--- config.mk ---
export PLATFORM = ihp-sg13g2
export DESIGN_NAME = msrh_bim_update_gen
export DESIGN_NICKNAME = d
export VERILOG_FILES = /design/src/rtl/msrh_bim_update_gen_pkg.sv /design/src/rtl/msrh_bim_upd_fifo.sv /design/src/rtl/msrh_bim_update_gen.sv
export SDC_FILE = /design/constraint.sdc
export NUM_CORES = 1
export LEC_CHECK = 0
export BUFFER_PORTS_ARGS = -buffer_cell sg13g2_buf_4
export CELL_PAD_IN_SITES_DETAIL_PLACEMENT = 2
export CELL_PAD_IN_SITES_GLOBAL_PLACEMENT = 2
export CORE_MARGIN = 20
export CORE_UTILIZATION = 42
export CTS_CLUSTER_SIZE = 8
export DETAILED_ROUTE_END_ITERATION = 8
export PLACE_DENSITY = 0.85
export RECOVER_POWER = 25
export SETUP_SLACK_MARGIN = 0.1
export SLEW_MARGIN = 20
export SYNTH_ARGS = -nofsm -noshare
export SYNTH_HDL_FRONTEND = slang
export SYNTH_SLANG_ARGS = --single-unit
--- constraint.sdc ---
create_clock -name i_clk -period 1.5 [get_ports i_clk]
set_clock_uncertainty 0.05 [all_clocks]
set_input_delay 0.225 -clock i_clk [delete_from_list [all_inputs] [get_ports i_clk]]
set_output_delay 0.225 -clock i_clk [all_outputs]
set_load 0.1 [all_outputs]
--- src/rtl/msrh_bim_update_gen_pkg.sv ---
// Shared types and helpers for the bimodal-counter update path.
//   VADDR_W          : virtual PC width
//   BTB_ENTRY_SIZE   : number of bimodal counters (index = pc[IDX_W:1])
//   bim_upd_entry_t  : one queued resolved-branch record
//   bim_next_counter : counter update rule, shared with the predictor so
//                      both ends apply identical 2-bit arithmetic
package msrh_bim_update_gen_pkg;

    localparam int VADDR_W        = 39;
    localparam int BTB_ENTRY_SIZE = 64;
    localparam int IDX_W          = $clog2(BTB_ENTRY_SIZE);

    typedef struct packed {
        logic [VADDR_W-1:0] pc_vaddr;
        logic               taken;
        logic               mispred;
        logic [1:0]         bim_value;
    } bim_upd_entry_t;

    // Hold when the prediction was correct and the counter is already
    // saturated; otherwise step toward the actual direction. The step wraps
    // in 2 bits, matching the predictor's array write.
    function automatic logic [1:0] bim_next_counter(input logic [1:0] value,
                                                    input logic       hit,
                                                    input logic       taken);
        if (hit && (value == 2'b00 || value == 2'b11)) begin
            return value;
        end else if (taken) begin
            return value + 2'd1;
        end else begin
            return value - 2'd1;
        end
    endfunction

endpackage

--- src/rtl/msrh_bim_upd_fifo.sv ---
// Generic multi-push, single-pop FIFO.
//   i_clk, i_reset : clock, synchronous active-high reset
//   i_push_valid   : per-slot push request; valid slots are compacted in
//                    slot order (slot 0 lands first)
//   i_push_data    : per-slot payload
//   i_pop          : remove the head entry (ignored when empty)
//   o_head         : head entry, combinational from the head pointer
//   o_empty        : no entries stored
//   o_ready        : at least BR_WIDTH free entries (from registered count)
module msrh_bim_upd_fifo #(
    parameter type T          = logic,
    parameter int  BR_WIDTH   = 2,
    parameter int  FIFO_DEPTH = 4
) (
    input  logic                i_clk,
    input  logic                i_reset,
    input  logic [BR_WIDTH-1:0] i_push_valid,
    input  T                    i_push_data [BR_WIDTH],
    input  logic                i_pop,
    output T                    o_head,
    output logic                o_empty,
    output logic                o_ready
);

    localparam int PTR_W = (FIFO_DEPTH > 1) ? $clog2(FIFO_DEPTH) : 1;
    localparam int CNT_W = PTR_W + 1;

    T                   mem_q [FIFO_DEPTH];
    logic [PTR_W-1:0]   head_q;
    logic [PTR_W-1:0]   tail_q;
    logic [CNT_W-1:0]   count_q;

    logic [BR_WIDTH-1:0] push_en;
    logic [PTR_W-1:0]    wr_ptr [BR_WIDTH];
    logic [CNT_W-1:0]    push_cnt;
    logic                pop_en;

    assign o_empty = (count_q == '0);
    assign o_ready = (CNT_W'(FIFO_DEPTH) - count_q) >= CNT_W'(BR_WIDTH);
    assign o_head  = mem_q[head_q];
    assign pop_en  = i_pop && !o_empty;

    // Each valid slot writes at tail plus the number of older valid slots.
    always_comb begin
        push_cnt = '0;
        for (int i = 0; i < BR_WIDTH; i++) begin
            push_en[i] = i_push_valid[i] & o_ready;
            wr_ptr[i]  = tail_q + push_cnt[PTR_W-1:0];
            push_cnt   = push_cnt + CNT_W'(push_en[i]);
        end
    end

    always_ff @(posedge i_clk) begin
        for (int i = 0; i < BR_WIDTH; i++) begin
            if (push_en[i]) begin
                mem_q[wr_ptr[i]] <= i_push_data[i];
            end
        end
    end

    always_ff @(posedge i_clk) begin
        if (i_reset) begin
            head_q  <= '0;
            tail_q  <= '0;
            count_q <= '0;
        end else begin
            tail_q  <= tail_q + push_cnt[PTR_W-1:0];
            head_q  <= head_q + PTR_W'(pop_en);
            count_q <= count_q + push_cnt - CNT_W'(pop_en);
        end
    end

endmodule

--- src/rtl/msrh_bim_update_gen.sv ---
// Master side of the bimodal-counter update interface. Resolved conditional
// branches are queued and issued one per cycle to the bimodal predictor.
//   i_clk, i_reset        : clock, synchronous active-high reset
//   i_br_*                : per-slot resolved branches (slot 0 older);
//                           accepted only while o_br_ready=1
//   o_br_ready            : at least BR_WIDTH free queue entries
//   o_update_bim_*        : update_bim_if master (valid, pc_vaddr, taken,
//                           hit, bim_value); every valid cycle is consumed
//   o_fifo_empty          : queue empty, for drain/fence
// Build option MSRH_BIM_UPDATE_FWD_EN: when defined, an update that hits the
// same counter index as the previous cycle's update carries the counter that
// update wrote instead of the stale prediction-time value.
module msrh_bim_update_gen
    import msrh_bim_update_gen_pkg::*;
#(
    parameter int BR_WIDTH   = 2,
    parameter int FIFO_DEPTH = 4
) (
    input  logic                              i_clk,
    input  logic                              i_reset,
    input  logic [BR_WIDTH-1:0]               i_br_valid,
    input  logic [BR_WIDTH-1:0][VADDR_W-1:0]  i_br_pc_vaddr,
    input  logic [BR_WIDTH-1:0]               i_br_taken,
    input  logic [BR_WIDTH-1:0]               i_br_mispred,
    input  logic [BR_WIDTH-1:0][1:0]          i_br_bim_value,
    output logic                              o_br_ready,
    output logic                              o_update_bim_valid,
    output logic [VADDR_W-1:0]                o_update_bim_pc_vaddr,
    output logic                              o_update_bim_taken,
    output logic                              o_update_bim_hit,
    output logic [1:0]                        o_update_bim_bim_value,
    output logic                              o_fifo_empty
);

    bim_upd_entry_t push_data [BR_WIDTH];
    bim_upd_entry_t head;
    logic           fifo_empty;

    always_comb begin
        for (int i = 0; i < BR_WIDTH; i++) begin
            push_data[i].pc_vaddr  = i_br_pc_vaddr[i];
            push_data[i].taken     = i_br_taken[i];
            push_data[i].mispred   = i_br_mispred[i];
            push_data[i].bim_value = i_br_bim_value[i];
        end
    end

    msrh_bim_upd_fifo #(
        .T          (bim_upd_entry_t),
        .BR_WIDTH   (BR_WIDTH),
        .FIFO_DEPTH (FIFO_DEPTH)
    ) u_fifo (
        .i_clk        (i_clk),
        .i_reset      (i_reset),
        .i_push_valid (i_br_valid),
        .i_push_data  (push_data),
        .i_pop        (!fifo_empty),
        .o_head       (head),
        .o_empty      (fifo_empty),
        .o_ready      (o_br_ready)
    );

    assign o_update_bim_valid    = !fifo_empty;
    assign o_update_bim_pc_vaddr = head.pc_vaddr;
    assign o_update_bim_taken    = head.taken;
    assign o_update_bim_hit      = !head.mispred;
    assign o_fifo_empty          = fifo_empty;

`ifdef MSRH_BIM_UPDATE_FWD_EN
    logic             r_last_valid_q;
    logic [IDX_W-1:0] r_last_idx_q;
    logic [1:0]       r_last_val_q;
    logic [IDX_W-1:0] head_idx;

    assign head_idx = head.pc_vaddr[IDX_W:1];

    assign o_update_bim_bim_value =
        (r_last_valid_q && (head_idx == r_last_idx_q)) ? r_last_val_q : head.bim_value;

    // Track what the predictor writes this cycle, computed from the value
    // actually issued (which may itself be forwarded).
    always_ff @(posedge i_clk) begin
        if (i_reset) begin
            r_last_valid_q <= 1'b0;
        end else begin
            r_last_valid_q <= o_update_bim_valid;
            r_last_idx_q   <= head_idx;
            r_last_val_q   <= bim_next_counter(o_update_bim_bim_value,
                                               !head.mispred, head.taken);
        end
    end
`else
    assign o_update_bim_bim_value = head.bim_value;
`endif

`ifndef SYNTHESIS
    // Slots presented while not ready are dropped by the queue.
    a_no_push_when_full: assert property (@(posedge i_clk) disable iff (i_reset)
        !((|i_br_valid) && !o_br_ready));
`endif

endmodule

==> flow_summary.toml, run 1 <==
[die]
die_h_um = 243
rows = 53
coreArea_mm2 = 0.0406
pin_count = 136
initial_core_util_pct = 42.7
taps = 0
die-area_mm2 = 0.0591
die_w_um = 243

[timing]
fin_crit_ps = 1660
rsz0062_at_grt = "true"
worst_slack_ps = -155
min_period_over_period_pct = 110
finalSetupViolCount = 151
finalHoldViolations = 0
fmax_ghz = 0.604
maxSlewViolCount = 0
drv_fanout = 1
worst_pin_slew_ps = 295
slew-limit-headroom_pct = 88.2
fin_tns_setup_ps = -8510

[clock_network]
h-tree-depth = 5
clk_pin_slew_worst_paths_ps = 30
cts.sinks = 179
clk_latency_ps = 390
numCtsBuffers = 49
clockRootBuffer = "buf_8"
cts_tree = "built"
cts_max_path_buffers = 3

[synthesis]
synth_cell_types = 32
synth_cells = 775
ys_seq_area_share_pct = 50.6
syn-cell-area_mm2 = 0.0173
syn_avg_cell_area_um2 = 22.4
ys.flop_type = "dfrbpq_1"
ys_warn_count = 1
ys_ff_latch = 179

[detailed_routing]
top_layer = "Metal4"
metal3_wirelength_mm = 20.9
wl_mm = 57.6
wl_metal4_mm = 2.08
ant_nets = 0
dr.pass1.iters = 4
avgRoutedWirePerCell_um = 45.1
wl_metal2_mm = 34.6
drt_first_iter_violations = 549
vias_per_cell = 6.60
drc = 0
num_vias = 8432

[global_routing]
grt_use_total_pct = 10.5
first_global_vias = 8454
grt_pass1_wl_mm = 69.5
antenna_found_initial = 0
gr-total-overflow = 0
grt_max_degree = 17

[outcome]
violations = "max-fanout violations, negative setup slack"
status = "finished with violations"

[power]
seqPwrFrac_pct = 42.7
vdd_drop_max_mv = 12.9
clock_power_share_pct = 21.3
switching_share_pct = 30.5
power_density_mw_per_mm2 = 902
p_comb_share_pct = 36.0
p_switching_uw = 7140
leakage_uw = 1.19
p_int_uw = 16300

[layout]
mostFrequentLayoutCells = "tiehi (179), dfrbpq_1 (174), mux2_1 (169)"
nets = 1357
post-route-util_pct = 64.1
diodes = 0
design_area_mm2 = 0.0260
stdcell_count = 1278
final_common_cell = "tiehi"
drive_gt1_share_pct = 26.1
area_growth_pct = 49.9

[critical_path]
crit_path_end_kind = "flip-flop"
critPathRequiredTime_ps = 1700
crit_path_start_kind = "flip-flop"
path_class = "flip-flop to flip-flop"
arrival_ps = 1860
r2r_start = "u_fifo.count_q[0]"
rr_worst_depth = 10
crit_fanout = 6
r2r_slack_ps = -160
r2r-end = "u_fifo.mem_q[0][22]"

[run]
cap_violations = 0

[placed_design]
placed_area_mm2 = 0.0207
io_buffers = 135
routabilityCongestion = 0.533
place_hpwl_mm = 30.7
dp.cells = 1119

[worst_hold_path]
hp-class = "input port to flip-flop"
hold-path-endpoint = "u_fifo.mem_q[3][19]"
hold_depth = 3
min-delay-start = "i_br_pc_vaddr[15]"
==> flip-flops by register name, indices dropped and copies added, names as in the netlist <==
name	count
u_fifo.count_q	3
u_fifo.head_q	2
u_fifo.mem_q	172
u_fifo.tail_q	2
==> power by group through the flow <==
stage                     Sequential (uW)  Clock (uW)  Combinational, uW
final                               10000        4980               8440
after global routing                10100        5200               8790
after CTS                            9830        4850               7520
after detailed placement             9870           0               6490
after global placement               9800           0               6350
after floorplan                      9530           0               5000
==> cell usage after synthesis (2+ instances only) <==
| library cell | count | area share, % |
|---|---|---|
| dfrbpq_1 | 179 | 51 |
| mux2_1 | 169 | 18 |
| nand2_1 | 89 | 3.7 |
| o21ai_1 | 89 | 4.7 |
| nor2b_1 | 44 | 2.3 |
| a22oi_1 | 43 | 2.7 |
| mux4_1 | 43 | 9.4 |
| buf_1 | 25 | 1.0 |
| buf_2 | 18 | 0.94 |
| buf_8 | 13 | 1.8 |
| buf_4 | 10 | 0.84 |
| inv_1 | 6 | 0.19 |
| nor2_1 | 6 | 0.25 |
| a21oi_1 | 5 | 0.26 |
| buf_16 | 5 | 1.3 |
| mux2_2 | 4 | 0.46 |
| xnor2_1 | 4 | 0.33 |
| nand3_1 | 3 | 0.16 |
| nand4_1 | 3 | 0.19 |
| xor2_1 | 3 | 0.25 |
| nand3b_1 | 2 | 0.15 |
| nor2_2 | 2 | 0.13 |
==> worst max-delay path by stage <==
stage	startpoint	end	slack, ps	cells after the start
3_3_place_gp	i_br_valid[0]	u_fifo.mem_q[3][13]	1	7
2_1_floorplan	u_fifo.head_q[0]	o_update_bim_pc_vaddr[0]	70	3
6_report	u_fifo.count_q[0]	u_fifo.mem_q[0][22]	-160	10
4_1_cts	u_fifo.head_q[0]	o_update_bim_pc_vaddr[28]	-20	4
5_1_grt	u_fifo.count_q[0]	u_fifo.mem_q[0][22]	-220	10
3_5_place_dp	u_fifo.count_q[0]	u_fifo.mem_q[2][41]	-70	8
==> critical path, cell delays in order, from the launching register on <==
cell,delay [ps]
dfrbpq_2,210
and2_2,100
mux2_2,150
buf_8,90
inv_8,30
buf_1,70
nand4_1,210
buf_4,190
buf_8,100
mux2_1,150
mux2_1,160
==> logic make-up (layout without fill, tap and decap cells) <==
| group | count (synthesis) | in the layout | synth area share (%) |
|---|---|---|---|
| buffers and inverters | 78 | 403 | 6.15 |
| DFF | 179 | 179 | 50.6 |
| and+or+nand+nor | 155 | 155 | 7.28 |
| xor gates and xnor gates | 7 | 7 | 0.586 |
| other | 1 | 179 | 0.0419 |
| muxes | 216 | 216 | 27.6 |
| AOI/OAI and AO/OA | 139 | 139 | 7.77 |
==> layer usage <==
layer | track usage [%] | vias to the layer above
Metal5 | 0 | -
Metal4 | 0 | 0
Metal3 | 14.9 | 255
Metal2 | 28.5 | 4351
Metal1 | - | 3826
==> stage by stage <==
| stage | setup slack [ps] | hold slack, ps | total power, uW |
|---|---|---|---|
| finish | -155 | 74.8 | 23400 |
| CTS | -24.3 | 46.3 | 22200 |
| floorplan | 71.7 | 212 | 14500 |
| global placement | 1.42 | 222 | 16100 |
| global route | -225 | 59.7 | 24100 |
| detailed placement | -69.6 | 228 | 16400 |
==> timing repair <==
| item | in CTS | in global routing |
|---|---|---|
| setup endpoints to repair | 203 | 218 |
| setup buffers | 17 | 36 |
| hold endpoints to repair | 89 | 0 |
| pin swaps | 14 | 101 |
| resized for setup | 130 | 156 |
| hold buffers | 44 | 0 |
==> layout make-up <==
class,count,area (um2)
Fill cell,2029,14600
Sequential cell,179,8780
Multi-Input combinational cell,517,7560
Timing Repair Buffer,334,6730
Clock buffer,49,1500
Tie cell,179,1300
Clock inverter,13,70.8
Inverter,7,54.4
No activity file was read; power rests on OpenSTA's default activity.
==> run 2: changes to the inputs <==
--- a/config.mk
+++ b/config.mk
@@ -14,7 +14,7 @@
 export DETAILED_ROUTE_END_ITERATION = 8
 export PLACE_DENSITY = 0.85
 export RECOVER_POWER = 25
-export SETUP_SLACK_MARGIN = 0.1
+export SETUP_SLACK_MARGIN = 0.4
 export SLEW_MARGIN = 20
 export SYNTH_ARGS = -nofsm -noshare
 export SYNTH_HDL_FRONTEND = slang
==> flow_summary.toml, run 2 (same netlist as run 1, synthesis figures left out) <==
[layout]
area_growth_pct = 41.9
seq_area_mm2 = 0.00877
mostFrequentLayoutCells = "tiehi (179), dfrbpq_1 (176), mux2_1 (170)"
fillers = 2151
largest_reg_flops = 172
multi_input_area_mm2 = 0.00751
final_common_cell = "tiehi"
stdcell_count = 1264
diodes = 0
drive_gt1_share_pct = 24.1
nets = 1342

[timing]
worst_pin_slew_ps = 218
finalHoldViolations = 0
fin_crit_ps = 1510
drv_fanout = 1
fmax_ghz = 0.664
min_period_over_period_pct = 100
fin_tns_setup_ps = -12.8
rsz0062_at_grt = "true"
finalSetupViolCount = 3
worst_slack_ps = -5.21
slew-limit-headroom_pct = 91.3
maxSlewViolCount = 0
whs_ps = 62.2

[die]
die-area_mm2 = 0.0591
pin_count = 136
die_w_um = 243
coreArea_mm2 = 0.0406
taps = 0
die_h_um = 243
initial_core_util_pct = 42.7
rows = 53

[power]
leakage_uw = 1.23
power_density_mw_per_mm2 = 914
vdd_drop_max_mv = 24.4

[detailed_routing]
vias_per_cell = 5.96
wl_mm = 46.8
num_vias = 7534
drc = 0
dr.pass1.iters = 4
ant_nets = 0
drt_first_iter_violations = 340
avgRoutedWirePerCell_um = 37.0

[placed_design]
routabilityCongestion = 0.519
place_hpwl_mm = 31.3
pre_cts_ws_ps = -101
io_buffers = 135
dp.cells = 1127

[critical_path]
cpPeakStageDelay_ps = 230
path_class = "flip-flop to output pin"
r2r_start = "u_fifo.count_q[0]"
crit_path_end_kind = "output pin"
arrival_ps = 1230
crit_start = "u_fifo.head_q[0]"
crit_chain = "buf_16 -> buf_1 -> buf_8 -> mux4_1 -> buf_8"
critical-path-slowest-cell = "mux4_1"
crit_fanout = 8
critPathRequiredTime_ps = 1220
crit_path_start_kind = "flip-flop"
timing.critical_path.buf_inv = 4
path_delay_family = "buffers and inverters"
path_common_cell = "buf_8"

[clock_network]
h-tree-depth = 5
clk_latency_ps = 380
cts.sinks = 179
numCtsBuffers = 49
cts_max_path_buffers = 3
cts_tree = "built"
clockRootBuffer = "buf_8"
clk_pin_slew_worst_paths_ps = 30

[outcome]
violations = "max-fanout violations, negative setup slack"
status = "finished with violations"

[worst_hold_path]
min-delay-start = "i_br_valid[0]"
hp-class = "input port to flip-flop"

[run]
cap_violations = 0

[global_routing]
grt_use_total_pct = 10.4
first_global_vias = 8630
antenna_found_initial = 0
gr-total-overflow = 0
grt_max_degree = 17
grt_pass1_wl_mm = 69.1
## run 2: cell types whose count changed in the layout (fill, tap and decap cells not counted), moves of 2 or more
cell | before | now
buf_2 | 18 | 30
dfrbpq_1 | 174 | 176
dfrbpq_2 | 5 | 3
buf_4 | 101 | 110
nand2_2 | 12 | 0
nand2_1 | 77 | 89
buf_16 | 59 | 24
## run 2: per-stage QoR
stage / power, uW / util (%) / cell area (um2)
finish: 22500 / 60.6 / 24600
global route: 23300 / 60.6 / 24600
CTS: 22400 / 60.5 / 24500
detailed placement: 16400 / 51.4 / 20800
global placement: 16200 / 51.4 / 20800
floorplan: 14700 / - / 19200
## run 2: metal layers
| metal | global-route usage [%] | up-vias | wire, um |
|---|---|---|---|
| Metal1 | - | 3789 | - |
| Metal2 | 28.0 | 3672 | 27500 |
| Metal3 | 14.8 | 73 | 18700 |
| Metal4 | 0.252 | 0 | 619 |
| Metal5 | 0 | - | 0 |
## run 2: worst register-to-register path: stages (launching register included)
cell and delay, ps:
dfrbpq_1 190, and2_2 100, mux2_1 200, inv_8 60, nand4_1 120, buf_1 110
a21oi_2 130, buf_2 130, buf_8 100, mux2_2 190
## run 2: report_power, final
part	switching, uW	internal (uW)
Sequential	818	9090
Clock	1680	3200
Combinational	4020	3670
Total	6520	16000
## run 2: worst paths after layout
kind | endpoint | slack [ps] | cells past startpoint
hold / removal | u_fifo.count_q[2] | 60 | 3
setup / recovery | o_update_bim_pc_vaddr[3] | -5 | 5
hold reg to reg | u_fifo.mem_q[1][37] | 240 | 2
setup reg to reg | u_fifo.mem_q[2][42] | 0 | 9
## run 2: final cells by class
cell class	instances	area share, %
Clock buffer	50	6.14
Clock inverter	13	0.288
Inverter	7	0.221
Multi-Input combinational cell	517	30.5
Sequential cell	179	35.7
Tie cell	179	5.28
Timing Repair Buffer	319	21.9
## run 2: timing repair
action                                  CTS  global route
hold endpoints to repair                 87             1
pin swaps                                27            32
endpoints found under the setup margin  219           220
hold buffers                             43             1
resized for setup                       157            12
setup buffers                            23             7
